### src/rtl/region_pkg.sv
// Shared types and width helpers for the region statistics engine.
package region_pkg;

    typedef enum logic [1:0] {
        IDLE   = 2'd0,
        ISSUE  = 2'd1,
        SAMPLE = 2'd2,
        DONE   = 2'd3
    } state_e;

    // Area is exact for a full 2^cw x 2^cw window.
    function automatic int unsigned area_w(input int unsigned cw);
        return 2 * cw + 1;
    endfunction

    // Coordinate sums are exact for a full 2^cw x 2^cw window.
    function automatic int unsigned sum_w(input int unsigned cw);
        return 3 * cw + 1;
    endfunction

endpackage

### src/rtl/region_scanner.sv
// Raster-order coordinate walker over a latched inclusive window.
module region_scanner #(
    parameter int unsigned COORD_W = 10
) (
    input  logic               clk,
    input  logic               reset_n,
    input  logic               load_i,
    input  logic               advance_i,
    input  logic [COORD_W-1:0] x0_i,
    input  logic [COORD_W-1:0] y0_i,
    input  logic [COORD_W-1:0] x1_i,
    input  logic [COORD_W-1:0] y1_i,
    output logic [COORD_W-1:0] x_o,
    output logic [COORD_W-1:0] y_o,
    output logic               last_o
);

    logic [COORD_W-1:0] x_q, x_d;
    logic [COORD_W-1:0] y_q, y_d;
    logic [COORD_W-1:0] wx0_q, wx0_d;
    logic [COORD_W-1:0] wx1_q, wx1_d;
    logic [COORD_W-1:0] wy1_q, wy1_d;
    logic               last_q, last_d;

    // The end test is an equality compare, so x1/y1 at the top of the range never wrap.
    always_comb begin
        x_d    = x_q;
        y_d    = y_q;
        wx0_d  = wx0_q;
        wx1_d  = wx1_q;
        wy1_d  = wy1_q;
        last_d = last_q;
        if (load_i) begin
            x_d    = x0_i;
            y_d    = y0_i;
            wx0_d  = x0_i;
            wx1_d  = x1_i;
            wy1_d  = y1_i;
            last_d = (x0_i == x1_i) && (y0_i == y1_i);
        end else if (advance_i) begin
            if (x_q == wx1_q) begin
                x_d = wx0_q;
                y_d = y_q + COORD_W'(1);
            end else begin
                x_d = x_q + COORD_W'(1);
            end
            last_d = (x_d == wx1_q) && (y_d == wy1_q);
        end
    end

    always_ff @(posedge clk or negedge reset_n) begin
        if (!reset_n) begin
            x_q    <= '0;
            y_q    <= '0;
            wx0_q  <= '0;
            wx1_q  <= '0;
            wy1_q  <= '0;
            last_q <= 1'b0;
        end else begin
            x_q    <= x_d;
            y_q    <= y_d;
            wx0_q  <= wx0_d;
            wx1_q  <= wx1_d;
            wy1_q  <= wy1_d;
            last_q <= last_d;
        end
    end

    assign x_o    = x_q;
    assign y_o    = y_q;
    assign last_o = last_q;

endmodule

### src/rtl/region_stats_engine.sv
// Scans a window of the binary image through the pixel cache and reports
// matched area, coordinate sums and the tight bounding box.
module region_stats_engine
    import region_pkg::*;
#(
    parameter int unsigned COORD_W = 10,
    parameter int unsigned AREA_W  = area_w(COORD_W),
    parameter int unsigned SUM_W   = sum_w(COORD_W)
) (
    input  logic               clk,
    input  logic               reset_n,
    input  logic               start,
    input  logic               abort,
    input  logic               polarity,
    input  logic [COORD_W-1:0] x0,
    input  logic [COORD_W-1:0] y0,
    input  logic [COORD_W-1:0] x1,
    input  logic [COORD_W-1:0] y1,
    output logic               busy,
    output logic               done,
    output logic [AREA_W-1:0]  area,
    output logic [SUM_W-1:0]   sum_x,
    output logic [SUM_W-1:0]   sum_y,
    output logic [COORD_W-1:0] bb_x0,
    output logic [COORD_W-1:0] bb_y0,
    output logic [COORD_W-1:0] bb_x1,
    output logic [COORD_W-1:0] bb_y1,
    output logic               bb_valid,
    output logic [COORD_W-1:0] x,
    output logic [COORD_W-1:0] y,
    input  logic               pixel,
    input  logic               ready
);

    state_e             state_q, state_d;
    logic               pol_q, pol_d;
    logic               busy_q, busy_d;
    logic               done_q, done_d;
    logic [AREA_W-1:0]  area_q, area_d;
    logic [SUM_W-1:0]   sumx_q, sumx_d;
    logic [SUM_W-1:0]   sumy_q, sumy_d;
    logic [COORD_W-1:0] bbx0_q, bbx0_d;
    logic [COORD_W-1:0] bby0_q, bby0_d;
    logic [COORD_W-1:0] bbx1_q, bbx1_d;
    logic [COORD_W-1:0] bby1_q, bby1_d;
    logic               bbv_q, bbv_d;

    logic               accept_c;
    logic               hit_c;
    logic               advance_c;
    logic [COORD_W-1:0] x_w, y_w;
    logic               last_w;

    region_scanner #(
        .COORD_W (COORD_W)
    ) u_scanner (
        .clk       (clk),
        .reset_n   (reset_n),
        .load_i    (accept_c),
        .advance_i (advance_c),
        .x0_i      (x0),
        .y0_i      (y0),
        .x1_i      (x1),
        .y1_i      (y1),
        .x_o       (x_w),
        .y_o       (y_w),
        .last_o    (last_w)
    );

    // Next-state and result update; abort dominates everything else.
    always_comb begin
        state_d  = state_q;
        pol_d    = pol_q;
        area_d   = area_q;
        sumx_d   = sumx_q;
        sumy_d   = sumy_q;
        bbx0_d   = bbx0_q;
        bby0_d   = bby0_q;
        bbx1_d   = bbx1_q;
        bby1_d   = bby1_q;
        bbv_d    = bbv_q;

        accept_c  = start && !abort && ((state_q == IDLE) || (state_q == DONE));
        hit_c     = !abort && (state_q == SAMPLE) && ready;
        advance_c = hit_c && !last_w;

        if (abort) begin
            state_d = IDLE;
        end else begin
            unique case (state_q)
                IDLE, DONE: begin
                    if (accept_c) begin
                        state_d = ((x1 < x0) || (y1 < y0)) ? DONE : ISSUE;
                    end
                end
                // ready is not trusted here: it may still describe the previous address.
                ISSUE:   state_d = SAMPLE;
                SAMPLE: begin
                    if (ready) begin
                        state_d = last_w ? DONE : ISSUE;
                    end
                end
                default: state_d = IDLE;
            endcase
        end

        if (abort || accept_c) begin
            area_d = '0;
            sumx_d = '0;
            sumy_d = '0;
            bbx0_d = '0;
            bby0_d = '0;
            bbx1_d = '0;
            bby1_d = '0;
            bbv_d  = 1'b0;
            if (accept_c) begin
                pol_d = polarity;
            end
        end else if (hit_c && (pixel == pol_q)) begin
            area_d = area_q + AREA_W'(1);
            sumx_d = sumx_q + SUM_W'(x_w);
            sumy_d = sumy_q + SUM_W'(y_w);
            bbv_d  = 1'b1;
            if (!bbv_q) begin
                bbx0_d = x_w;
                bby0_d = y_w;
                bbx1_d = x_w;
                bby1_d = y_w;
            end else begin
                if (x_w < bbx0_q) bbx0_d = x_w;
                if (y_w < bby0_q) bby0_d = y_w;
                if (x_w > bbx1_q) bbx1_d = x_w;
                if (y_w > bby1_q) bby1_d = y_w;
            end
        end

        busy_d = (state_d == ISSUE) || (state_d == SAMPLE);
        // done trails entry into DONE by one edge, once the last result has landed.
        done_d = (state_q == DONE) && !abort && !accept_c;
    end

    always_ff @(posedge clk or negedge reset_n) begin
        if (!reset_n) begin
            state_q <= IDLE;
            pol_q   <= 1'b0;
            busy_q  <= 1'b0;
            done_q  <= 1'b0;
            area_q  <= '0;
            sumx_q  <= '0;
            sumy_q  <= '0;
            bbx0_q  <= '0;
            bby0_q  <= '0;
            bbx1_q  <= '0;
            bby1_q  <= '0;
            bbv_q   <= 1'b0;
        end else begin
            state_q <= state_d;
            pol_q   <= pol_d;
            busy_q  <= busy_d;
            done_q  <= done_d;
            area_q  <= area_d;
            sumx_q  <= sumx_d;
            sumy_q  <= sumy_d;
            bbx0_q  <= bbx0_d;
            bby0_q  <= bby0_d;
            bbx1_q  <= bbx1_d;
            bby1_q  <= bby1_d;
            bbv_q   <= bbv_d;
        end
    end

    assign busy     = busy_q;
    assign done     = done_q;
    assign area     = area_q;
    assign sum_x    = sumx_q;
    assign sum_y    = sumy_q;
    assign bb_x0    = bbx0_q;
    assign bb_y0    = bby0_q;
    assign bb_x1    = bbx1_q;
    assign bb_y1    = bby1_q;
    assign bb_valid = bbv_q;
    assign x        = x_w;
    assign y        = y_w;

endmodule

### config.mk
export PLATFORM = ihp-sg13g2
export DESIGN_NAME = region_stats_engine
export DESIGN_NICKNAME = d
export VERILOG_FILES = /design/src/rtl/region_pkg.sv /design/src/rtl/region_scanner.sv /design/src/rtl/region_stats_engine.sv
export SDC_FILE = /design/constraint.sdc
export NUM_CORES = 1
export LEC_CHECK = 0
export BUFFER_PORTS_ARGS = -buffer_cell sg13g2_buf_2
export CORE_UTILIZATION = 52
export CTS_CLUSTER_DIAMETER = 80
export DETAILED_ROUTE_END_ITERATION = 16
export HOLD_SLACK_MARGIN = 0.15
export PLACE_DENSITY_LB_ADDON = 0.15
export SLEW_MARGIN = 5
export SYNTH_ARGS = -nofsm -noshare
export SYNTH_HDL_FRONTEND = slang
export SYNTH_SLANG_ARGS = --single-unit
### constraint.sdc
create_clock -name clk -period 2.1 [get_ports clk]
set_input_delay 0.315 -clock clk [delete_from_list [all_inputs] [get_ports clk]]
set_output_delay 0.315 -clock clk [all_outputs]
set_load 0.1 [all_outputs]
=== Word-level counts from Yosys, hierarchy flattened ===
Index checks and enable logic that the tools add are counted.
Widths: inputs -> output; s select.

* Add/subtract/negate cells: 5
* Order comparisons: 6
* Equal/unequal tests: 15
* Muxes and demuxes: 42
* Reductions and logical operators: 26

{| class="wikitable"
|+ Operators by type and width
! cell !! number
|-
| $mux 10 || 26
|-
| $mux 31 || 4
|-
| $add 31x10->31 || 2
|-
| $eq 10x10->1 || 5
|-
| $mux 21 || 2
|-
| $lt 10x10->1 || 4
|-
| $add 21x1->21 const B || 1
|-
| $add 10x1->10 const B || 2
|-
| $gt 10x10->1 || 2
|-
| $ne 3x1->1 const B || 4
|-
| $logic_and 1x1->1 || 10
|-
| $mux 2 || 5
|-
| $reduce_and 2->1 || 5
|-
| $eq 2x2->1 const B || 3
|-
| $pmux 2 s3 || 1
|-
| $eq 2x1->1 const B || 2
|-
| $logic_or 1x1->1 || 4
|-
| $mux 1 || 4
|-
| $reduce_bool 2->1 || 2
|-
| $logic_not 1->1 || 3
|-
| $logic_not 2->1 || 1
|-
| $reduce_or 2->1 || 1
|-
| $eq 1x1->1 || 1
|}

* Register bits: 180
* Input bits: 47
* Output and inout port bits: 146
* Word-level logic and storage cells: 112

=== Logic depth before layout (Yosys ltp) ===
Gate-level depths: netlist (run 1).

* Depth in word-level cells: 10
* Mapped depth: 14

=== By module ===
From an unflattened synthesis (run 1), not the netlist that was laid out.

* Cell total of the unflattened synthesis: 1445
* Area, all modules: 21556.0 µm²

{| class="wikitable"
|+ Modules (own cells, without submodules)
! module !! times used !! cells an instance !! area an instance (µm²) !! sequential area each (µm²)
|-
| region_stats_engine || 1 || 1064 || 15336.4 || 6319.6
|-
| region_scanner || 1 || 381 || 6219.6 || 2498.4
|}

=== Least setup slack after synthesis (run 1) ===
Ideal clock, no wire load.

* Path type: flip-flop to flip-flop
* From: register u_scanner.x_q[1], in the netlist u_scanner.x_o[1]
* To: register u_scanner.last_q, in the netlist u_scanner.last_o
* Setup time: 0.117 ns
* Arrival time: 2.127 ns
* Required time: 1.983 ns
* Setup slack: -0.144 ns
* Stages on the path, launching flop included: 14
* Buffers on the path: 3
* Period minus slack after synthesis: 2.244 ns
* Path through: dfrbpq_1 -> buf_2 -> xnor2_1 -> nand4_1 -> nor4_1 -> buf_2 -> nand4_1 -> buf_2 -> nor4_2 -> nand2_1 -> xnor2_1 -> nand4_1 -> nor4_1 -> a21o_1

* Cells in the longest elaborated chain, start to end: 8
* Elaborated cells on any way between the ends: 13

{| class="wikitable"
|+ RTL lines
! element !! RTL line !! text
|-
| from (decl) || region_scanner.sv:18 || <nowiki>logic [COORD_W-1:0] x_q, x_d;</nowiki>
|-
| from (signal assigned) || region_scanner.sv:53 || <nowiki>x_q <= '0;</nowiki>
|-
| from (signal assigned) || region_scanner.sv:60 || <nowiki>x_q <= x_d;</nowiki>
|-
| $add 10x1->10 / $eq 10x10->1 (equally long branches) || region_scanner.sv:45, region_scanner.sv:41 ||
|-
| $mux 10 || region_scanner.sv:41 || <nowiki>if (x_q == wx1_q) begin</nowiki>
|-
| $mux 10 || region_scanner.sv:40 || <nowiki>end else if (advance_i) begin</nowiki>
|-
| $mux 10 || region_scanner.sv:33 || <nowiki>if (load_i) begin</nowiki>
|-
| $eq 10x10->1 || region_scanner.sv:47 || <nowiki>last_d = (x_d == wx1_q) && (y_d == wy1_q);</nowiki>
|-
| $logic_and 1x1->1 * || region_scanner.sv:47 ||
|-
| $mux 1 * || region_scanner.sv:40 ||
|-
| $mux 1 * || region_scanner.sv:33 ||
|-
| to (signal assigned) || region_scanner.sv:65 || <nowiki>last_q <= last_d;</nowiki>
|-
| to (decl) || region_scanner.sv:23 || <nowiki>logic last_q, last_d;</nowiki>
|}

Mark *: on every way between the ends. The rest lies on a longest branch, timed or not. The select of a mux whose other input is x is not followed.
A chain may end at the register's enable or synchronous reset.

=== Final worst setup path (run 1) ===
* From: input abort
* To: register area_q[20], in the netlist area[20]

* Cells in the longest elaborated chain, start to end: 5
* Elaborated cells on any way between the ends: 9

{| class="wikitable"
|+ RTL lines
! element !! RTL line !! text
|-
| from (decl) || region_stats_engine.sv:13 || <nowiki>input logic abort,</nowiki>
|-
| $logic_not 1->1 || region_stats_engine.sv:83, region_stats_engine.sv:84 ||
|-
| $logic_and 1x1->1 (on tied branches) (2 in series) || region_stats_engine.sv:83, region_stats_engine.sv:84 ||
|-
| $logic_or 1x1->1 / $logic_and 1x1->1 (equally long branches) || region_stats_engine.sv:107, region_stats_engine.sv:119 ||
|-
| $mux 21 / $reduce_bool 2->1 (equally long branches) || -- ||
|-
| to (signal assigned) || region_stats_engine.sv:161 || <nowiki>area_q <= area_d;</nowiki>
|-
| to (decl) || region_stats_engine.sv:39 || <nowiki>logic [AREA_W-1:0] area_q, area_d;</nowiki>
|}

Several ways; a longest one is shown, not always the timed one.

==> metrics, run 1 <==
Internal 8110 uW; Final Power 11000 uW; simple-gate share of the synthesized area 0.215; outcome finished, violations left; vias in the first global route 9809; Setup TNS Final 0 ns; Reg2Reg Launch Point u_scanner.wx1_q[6]; clk buf depth 3; die area 0.0524 mm2; list of most frequent post-synthesis cells 180 x dfrbpq_1, 141 x nor2_1, 131 x nand2_1, 114 x o21ai_1, 96 x xnor2_1; largest family of logic cells by synthesized area simple AND/OR/NAND/NOR gates; Yosys warning count 1; cell with the most instances after synthesis dfrbpq_1; MaxCap Viol Count 0; Hold Violations, Final 0; Peak VDD IR 6.68 mV; WL/cell 27.5 um; Max Fclk 497 MHz; Worst Hold Slack 0.163 ns; register clock-pin slew on the reported worst setup and hold paths 0.03 ns; Logic pwr share 0.206; TritonCTS Buffers 49; max-fanout violation count 1; Crit. End Element register; drt pass-1 iters 5; failing checks max-fanout violations; NetSw 2910 uW; Min Clock Period, post-route 2.01 ns; max-slew violations 0; DP Area 0.0216 mm2; capture point of the worst reg-to-reg path u_scanner.last_o; Compound-Gate Fraction of Synth Area 0.119; Iteration-0 DRC Markers 538; Post-DRT Antenna Nets 0; register bit total from synthesis 180; DP Wirelength 34100 um; TritonCTS clock tree done; switching fraction of total power 0.264; Reg power frac 0.484; setup violators final 0; Die Y-Extent 229 um; gr usage total 0.108; IO Count 193; WHS Endpoint u_scanner.wy1_q[0]; Nets 1611; first-pass GRT wire length 66700 um; Rows 50; sequential fraction of the synthesis area 0.451; Clock Skew 0.0146 ns; DR vias 9651; PD cells 470 mW/mm2; R2R depth 11; area leader, netlist dfrbpq_1; initial antenna violation count 0; Leak 0.961 uW; synthesized instance count 1259; Port Buf Inserts 192; Arrival @ worst endpoint 2.27 ns; syn avg cell area 15.5 um2; Rel. slew slack 0.862; core box area 0.0366 mm2; Hold WC Path Type in2reg; crit path kind in2reg; Yosys cell types 34; largest net degree at the start of global routing 17; CTS root buf buf_8; fin area 0.0234 mm2; Die W 229 um; Clock Power Share 0.310; hold depth 2; WP data required 2.36 ns; post-synthesis mux area share 0.0630; hold path start y1[0]; Synth Flop Type dfrbpq_1; dominant cells by area after synthesis dfrbpq_1 45%, xnor2_1 7.1%, mux2_1 6.3%, o21ai_1 5.3%, nor2_1 5.2%; Clock Sinks 180; Clock Latency Late Sink 0.38 ns; share of the synthesized area in the top cell type 0.451; peak fanout along the critical path 7; GR Overflow Total 0; P&R area growth vs syn 19.7%; H-Tree Depth 5; syn nets 1306; Tapcells 0; WL final 43300 um; Starting Density 0.535; drt drc 0; fraction of layout cells with a size suffix above 1 0.179; R2R setup slack 0.11 ns; Final Wtd Congestion 0.530; Via-to-Cell Ratio 6.12; Worst Tran Pin Value 0.347 ns; mapped cell area 0.0196 mm2; diode count 0; fin crit share 0.959; CP Launch Type input pin; XOR/XNOR Fraction of Synth Area 0.0957
[worst max-delay path: stages]
cell and delay, ns:
dlygate4sd3_1 0.36, buf_2 0.11, or4_1 0.30, nor4_2 0.13
and4_1 0.21, and4_1 0.18, and2_1 0.11, and4_1 0.22
nand4_1 0.15, xor2_1 0.13, nor2_2 0.05
[power by group through the flow]
stage	sequential, uW	combinational, uW	clock (uW)
after CTS	5330	2260	3440
after global placement	5360	2210	0
after detailed placement	5370	2240	0
after global routing	5360	2440	3590
final	5330	2270	3410
after floorplan	5830	1150	0
[routing by layer]
layer   wire [um]  track usage  vias up
Metal5          0            0        -
Metal2      22400        0.265     4412
Metal3      19500        0.176      232
Metal4       1380     0.000834        0
Metal1          -            -     5007
[state kept, by name (all words and copies together) (netlist names)]
| name | cells |
|---|---|
| bb_y1 | 10 |
| state_q | 2 |
| u_scanner.wy1_q | 10 |
| bb_valid | 1 |
| area | 21 |
| bb_y0 | 10 |
| u_scanner.x_o | 10 |
| pol_q | 1 |
| sum_x | 31 |
| bb_x0 | 10 |
| u_scanner.wx1_q | 10 |
| bb_x1 | 10 |
| u_scanner.y_o | 10 |
| done | 1 |
| u_scanner.last_o | 1 |
| u_scanner.wx0_q | 10 |
| sum_y | 31 |
| busy | 1 |
[through the flow]
stage,std cells,setup slack (ns),utilization
5_1_grt,1576,-0.00706,0.641
2_1_floorplan,1259,-0.0111,-
3_3_place_gp,1499,0.0611,0.591
6_report,1576,0.0863,0.641
4_1_cts,1570,0.0527,0.638
3_5_place_dp,1499,0.0351,0.591
[cell type report]
class	count	area, um2
Inverter	74	403
Fill cell	1871	13100
Timing Repair Buffer	338	2950
Sequential cell	180	8840
Multi-Input combinational cell	921	9660
Clock buffer	51	1520
Clock inverter	12	65.3
[cell usage in the layout (no fill, tap or decap), drive strengths merged]
cell type,synthesis,final
nand4,24,24
and2,22,22
xnor2,96,96
or3,3,3
a22oi,30,30
buf,84,378
xor2,33,33
a21o,23,23
and3,4,4
dlygate4sd3,0,11
and4,8,8
nand2,131,131
nand3b,5,5
nor4,16,16
nand3,34,34
dfrbpq,180,180
o21ai,114,114
inv,74,86
or2,10,10
mux2,68,68
nor3,39,39
a221oi,18,18
or4,2,2
nand2b,24,24
a21oi,46,46
nor2,143,143
nor2b,28,28
[kinds of logic (layout without fill, tap and decap cells)]
| logic type | after synthesis | count (layout) |
|---|---|---|
| xor+xnor | 129 | 129 |
| compound gates | 231 | 231 |
| simple gates | 493 | 493 |
| mux | 68 | 68 |
| flops | 180 | 180 |
| buf+inv | 158 | 475 |
[worst max-delay path by stage]
stage,startpoint,to,slack [ns],cells past startpoint
floorplan,u_scanner.x_o[8],u_scanner.last_o,-0.01,12
global placement,pixel,area[20],0.06,11
detailed placement,pixel,area[20],0.04,11
CTS,u_scanner.x_o[5],u_scanner.last_o,0.05,12
global route,u_scanner.x_o[5],u_scanner.last_o,-0.007,11
finish,abort,area[20],0.09,11
[timing repair]
action,in CTS,in global routing
endpoints found under the setup margin,0,12
hold buffers,8,3
gates resized for setup,0,6
setup buffers,0,3
hold endpoints to repair,9,3
Power figures use the tool's default switching activity.
==> inputs of run 2 (changes only) <==
--- a/config.mk
+++ b/config.mk
@@ -10,7 +10,7 @@
 export CTS_CLUSTER_DIAMETER = 80
 export DETAILED_ROUTE_END_ITERATION = 16
 export HOLD_SLACK_MARGIN = 0.15
-export PLACE_DENSITY_LB_ADDON = 0.15
+export PLACE_DENSITY = 0.86
 export SLEW_MARGIN = 5
 export SYNTH_ARGS = -nofsm -noshare
 export SYNTH_HDL_FRONTEND = slang
==> run 2 against run 1 <==
Net effect:
- the flow still finishes with violations (max-fanout violations)
- setup slack improved by 0.040 ns
- core utilization is essentially flat
- sequential power is essentially flat
- via count grew 4.2%
- count of clock-buffer cells in the layout stayed put
- first-iteration DRC count up 64%
- die area unchanged
- largest power group unchanged
==> metrics, run 2 (synthesis results as in run 1) <==
outcome finished, violations left; failing checks max-fanout violations; WP data required 2.36 ns; vias in the first global route 10100; TritonCTS clock tree done; GR Overflow Total 0; Tapcells 0; Final Wtd Congestion 0.547; TritonCTS Buffers 49; diode count 0; slowest CP cell dfrbpq_1; die area 0.0524 mm2; instance count on the critical path 11; WL Metal3 19800 um; Leak 0.976 uW; drt drc 0; Via-to-Cell Ratio 6.39; Worst Tran Pin Value 0.317 ns; Peak VDD IR 16.2 mV; CP Cell Sequence nand2b_2 > or4_1 > buf_4 > nor4_2 > and4_1 > and4_1 > and2_1 > and4_2 > nand4_1 > xor2_1 > nor2_2; WL/cell 28.6 um; DP Area 0.0216 mm2; commonest non-fill, non-tap cell in the layout buf_2; Die W 229 um; P&R area growth vs syn 19.7%; PD cells 472 mW/mm2; fin crit share 0.940; most frequent cells in the layout 208 x buf_2, 168 x dfrbpq_1, 140 x nor2_1; Rows 50; crit path buf inv count 1; max-slew violations 0; Crit. End Element register; Post-DRT Antenna Nets 0; CTS root buf buf_8; DP Wirelength 34900 um; Clock Skew 0.0149 ns; Top Family by Delay on Critical Path simple AND/OR/NAND/NOR gates; hold depth 2; Arrival @ worst endpoint 2.23 ns; core box area 0.0366 mm2; Clock Latency Late Sink 0.38 ns; H-Tree Depth 5; drt pass-1 iters 7; register clock-pin slew on the reported worst setup and hold paths 0.03 ns; Hold Violations, Final 0; Hold WC Path Type in2reg; fraction of layout cells with a size suffix above 1 0.182; Min Clock Period, post-route 1.97 ns; fin area 0.0234 mm2; WL final 45000 um; Port Buf Inserts 192; first-pass GRT wire length 68900 um; MaxCap Viol Count 0; R2R depth 11; CP dominant cell by count and4_1; IO Count 193; Iteration-0 DRC Markers 885; gr usage total 0.112; Die Y-Extent 229 um; DR vias 10100; delay of the slowest critical-path stage 0.22 ns; Place WS -0.00820 ns; detailed-routing wirelength on Metal2 23100 um; CP Launch Type register; peak fanout along the critical path 6; max-fanout violation count 1; Starting Density 0.535; Worst Hold Slack 0.170 ns; clk buf depth 3; Rel. slew slack 0.873; setup violators final 0; slack of the critical path 0.126 ns; crit path kind reg2reg; initial antenna violation count 0; Max Fclk 507 MHz; Metal4 WL 2100 um; largest net degree at the start of global routing 17; Clock Sinks 180; Nets 1609
[run 2: cell count changes in the layout (fill, tap and decap cells not counted), sizes merged]
cell and delta:
dlygate4sd3 -4, buf +2
[run 2: repair_timing]
action	4_1_cts	5_1_grt
resized for setup	0	14
setup endpoints to repair	0	31
hold buffers	4	3
endpoints found under the hold margin	4	3
setup buffers	0	7
[run 2: layout make-up]
| cell class | count | area, um2 |
|---|---|---|
| fillers | 1792 | 13100 |
| multi-input cells | 921 | 9710 |
| inverters | 74 | 403 |
| flip-flops and latches | 180 | 8840 |
| clock inverters | 12 | 65.3 |
| clock buffers | 51 | 1520 |
| repair buffers | 336 | 2890 |
[run 2: routing by layer]
layer / global-route usage / vias to the layer above / part of all wire
Metal1: - / 5018 / -
Metal3: 0.175 / 380 / 0.44
Metal4: 0.00259 / 4 / 0.047
Metal5: 0 / - / 0.000067
Metal2: 0.278 / 4652 / 0.51
[run 2: worst paths after layout]
path / startpoint / to / slack, ns
worst min register to register: sum_x[30] / sum_x[30] / 0.30
worst max register to register: state_q[0] / area[20] / 0.13
worst min-delay path: x1[4] / u_scanner.wx1_q[4] / 0.17
max in group asynchronous: reset_n / u_scanner.x_o[6] / 1.17
min in group asynchronous: reset_n / bb_x0[6] / 0.23
worst max-delay path: state_q[0] / area[20] / 0.13
[run 2: power breakdown]
group          switching (uW)  internal (uW)
Sequential                257           5080
Combinational            1560            728
Clock                    1140           2290
[run 2: per-stage QoR]
step | total power, uW | utilization | cells | TNS, ns
floorplan | 6980 | - | 1259 | -0.0111
detailed placement | 7600 | 0.590 | 1497 | -0.00820
global placement | 7540 | 0.590 | 1497 | 0
finish | 11100 | 0.641 | 1574 | 0
CTS | 11000 | 0.635 | 1564 | 0
global route | 11400 | 0.641 | 1574 | -0.180
==> inputs of run 3 (changes only) <==
--- a/config.mk
+++ b/config.mk
@@ -6,11 +6,11 @@
 export NUM_CORES = 1
 export LEC_CHECK = 0
 export BUFFER_PORTS_ARGS = -buffer_cell sg13g2_buf_2
-export CORE_UTILIZATION = 52
+export CORE_UTILIZATION = 35
 export CTS_CLUSTER_DIAMETER = 80
 export DETAILED_ROUTE_END_ITERATION = 16
 export HOLD_SLACK_MARGIN = 0.15
-export PLACE_DENSITY = 0.86
+export PLACE_DENSITY = 0.64
 export SLEW_MARGIN = 5
 export SYNTH_ARGS = -nofsm -noshare
 export SYNTH_HDL_FRONTEND = slang
==> run 3 against run 2 <==
Net effect:
- the run still ends with max-fanout violations unresolved
- via count shrank 2.5%
- critical path depth shrank 1
- first-iteration DRC count shrank 50%
- sequential share of layout area down 0.40 points
- global-route usage is 2.8 points lower
- final cell count rose by 1.4%
- critical endpoint unchanged
- highest routed layer is now Metal4
==> metrics, run 3 (synthesis results as in run 1) <==
Clock Sinks 180; R2R setup slack 0.13 ns; max-fanout violation count 1; Hold WC Path Type in2reg; TritonCTS clock tree done; H-Tree Depth 5; Post-DRT Antenna Nets 0; CP Launch Type register; WHS Endpoint u_scanner.wx1_q[2]; CTS root buf buf_8; Final Wtd Congestion 0.530; slack of the critical path 0.127 ns; R2R depth 10; Worst Hold Slack 0.184 ns; register clock-pin slew on the reported worst setup and hold paths 0.03 ns; Place WS 0.0278 ns; diode count 0; largest net degree at the start of global routing 17; Rel. slew slack 0.840; fin crit share 0.940; outcome finished, violations left; hold path start x1[2]; crit path kind reg2reg; core box area 0.0553 mm2; MaxCap Viol Count 0; hold depth 2; Rows 62; register area 0.00884 mm2; gr usage total 0.0836; DP Wirelength 38200 um; drt pass-1 iters 4; fin area 0.0237 mm2; Clock Skew 0.0268 ns; Hold Violations, Final 0; area of the multi-input gates 0.00966 mm2; Leak 2.11 uW; max-slew violations 0; die area 0.0737 mm2; Reg2Reg Launch Point state_q[0]; IO Count 193; utilization after layout 0.428; Iteration-0 DRC Markers 444; commonest non-fill, non-tap cell in the layout buf_2; WL final 47800 um; initial antenna violation count 0; Arrival @ worst endpoint 2.24 ns; GR Overflow Total 0; TritonCTS Buffers 49; Worst Tran Pin Value 0.402 ns; Via-to-Cell Ratio 6.14; P&R area growth vs syn 21.0%; first-pass GRT wire length 71400 um; Port Buf Inserts 192; Starting Density 0.354; setup violators final 0; vias in the first global route 9821; Clock Latency Late Sink 0.39 ns; Crit. End Element register; DP Area 0.0217 mm2; WP data required 2.37 ns; DR vias 9807; capture point of the worst reg-to-reg path area[20]; Nets 1630; failing checks max-fanout violations; WL/cell 30.0 um; Peak VDD IR 10.6 mV; clk buf depth 3; Min Clock Period, post-route 1.97 ns; most frequent cells in the layout 206 x buf_2, 168 x dfrbpq_1, 141 x nor2_1; PD cells 469 mW/mm2; fillers 3388; Die W 271 um; drt drc 0; Max Fclk 507 MHz; fraction of layout cells with a size suffix above 1 0.176; Setup TNS Final 0 ns; Die Y-Extent 271 um; peak fanout along the critical path 6; Tapcells 0
## run 3: layer usage
layer,wire length (um),GRT usage,vias to the layer above
Metal2,23600,0.194,4539
Metal5,0,0,-
Metal3,22900,0.144,205
Metal1,-,-,5063
Metal4,1250,0,0
## run 3: how the worst max path moves through the flow
stage,start,end,slack [ns],cells after the start
5_1_grt,sum_x[1],sum_x[26],-0.03,12
2_1_floorplan,u_scanner.x_o[8],u_scanner.last_o,-0.01,12
3_5_place_dp,pixel,area[20],0.03,11
6_report,state_q[0],area[20],0.13,10
4_1_cts,sum_x[1],sum_x[26],0.03,11
3_3_place_gp,pixel,area[20],0.05,11
## run 3: critical path, stage by stage, from the launching register on
cell	delay (ns)
dfrbpq_1	0.22
nand2b_2	0.16
or4_1	0.30
nor4_2	0.13
and4_1	0.21
and4_1	0.19
and2_1	0.10
and4_1	0.21
nand4_1	0.16
xor2_1	0.13
nor2_2	0.05
## run 3: cell type report
class / instances / share of cell area
clock buffer: 52 / 0.0645
inverter: 74 / 0.0170
sequential: 180 / 0.373
timing repair buffer: 357 / 0.134
multi-input combinational: 921 / 0.408
clock inverter: 12 / 0.00276
## run 3: report_power, final
group          switching [uW]  internal, uW
logic                    1580           753
registers                 241          5080
clock network            1160          2300
total                    2980          8130
## run 3: through the flow
stage          cells  power (uW)
5_1_grt         1596       11500
6_report        1596       11100
3_3_place_gp    1511        7640
4_1_cts         1593       11100
3_5_place_dp    1511        7670
2_1_floorplan   1259        6980
## run 3: what timing repair did
item | CTS | global route
setup buffers | 0 | 3
setup endpoints to repair | 0 | 17
endpoints found under the hold margin | 18 | 0
hold buffers | 18 | 0
gates resized for setup | 0 | 6
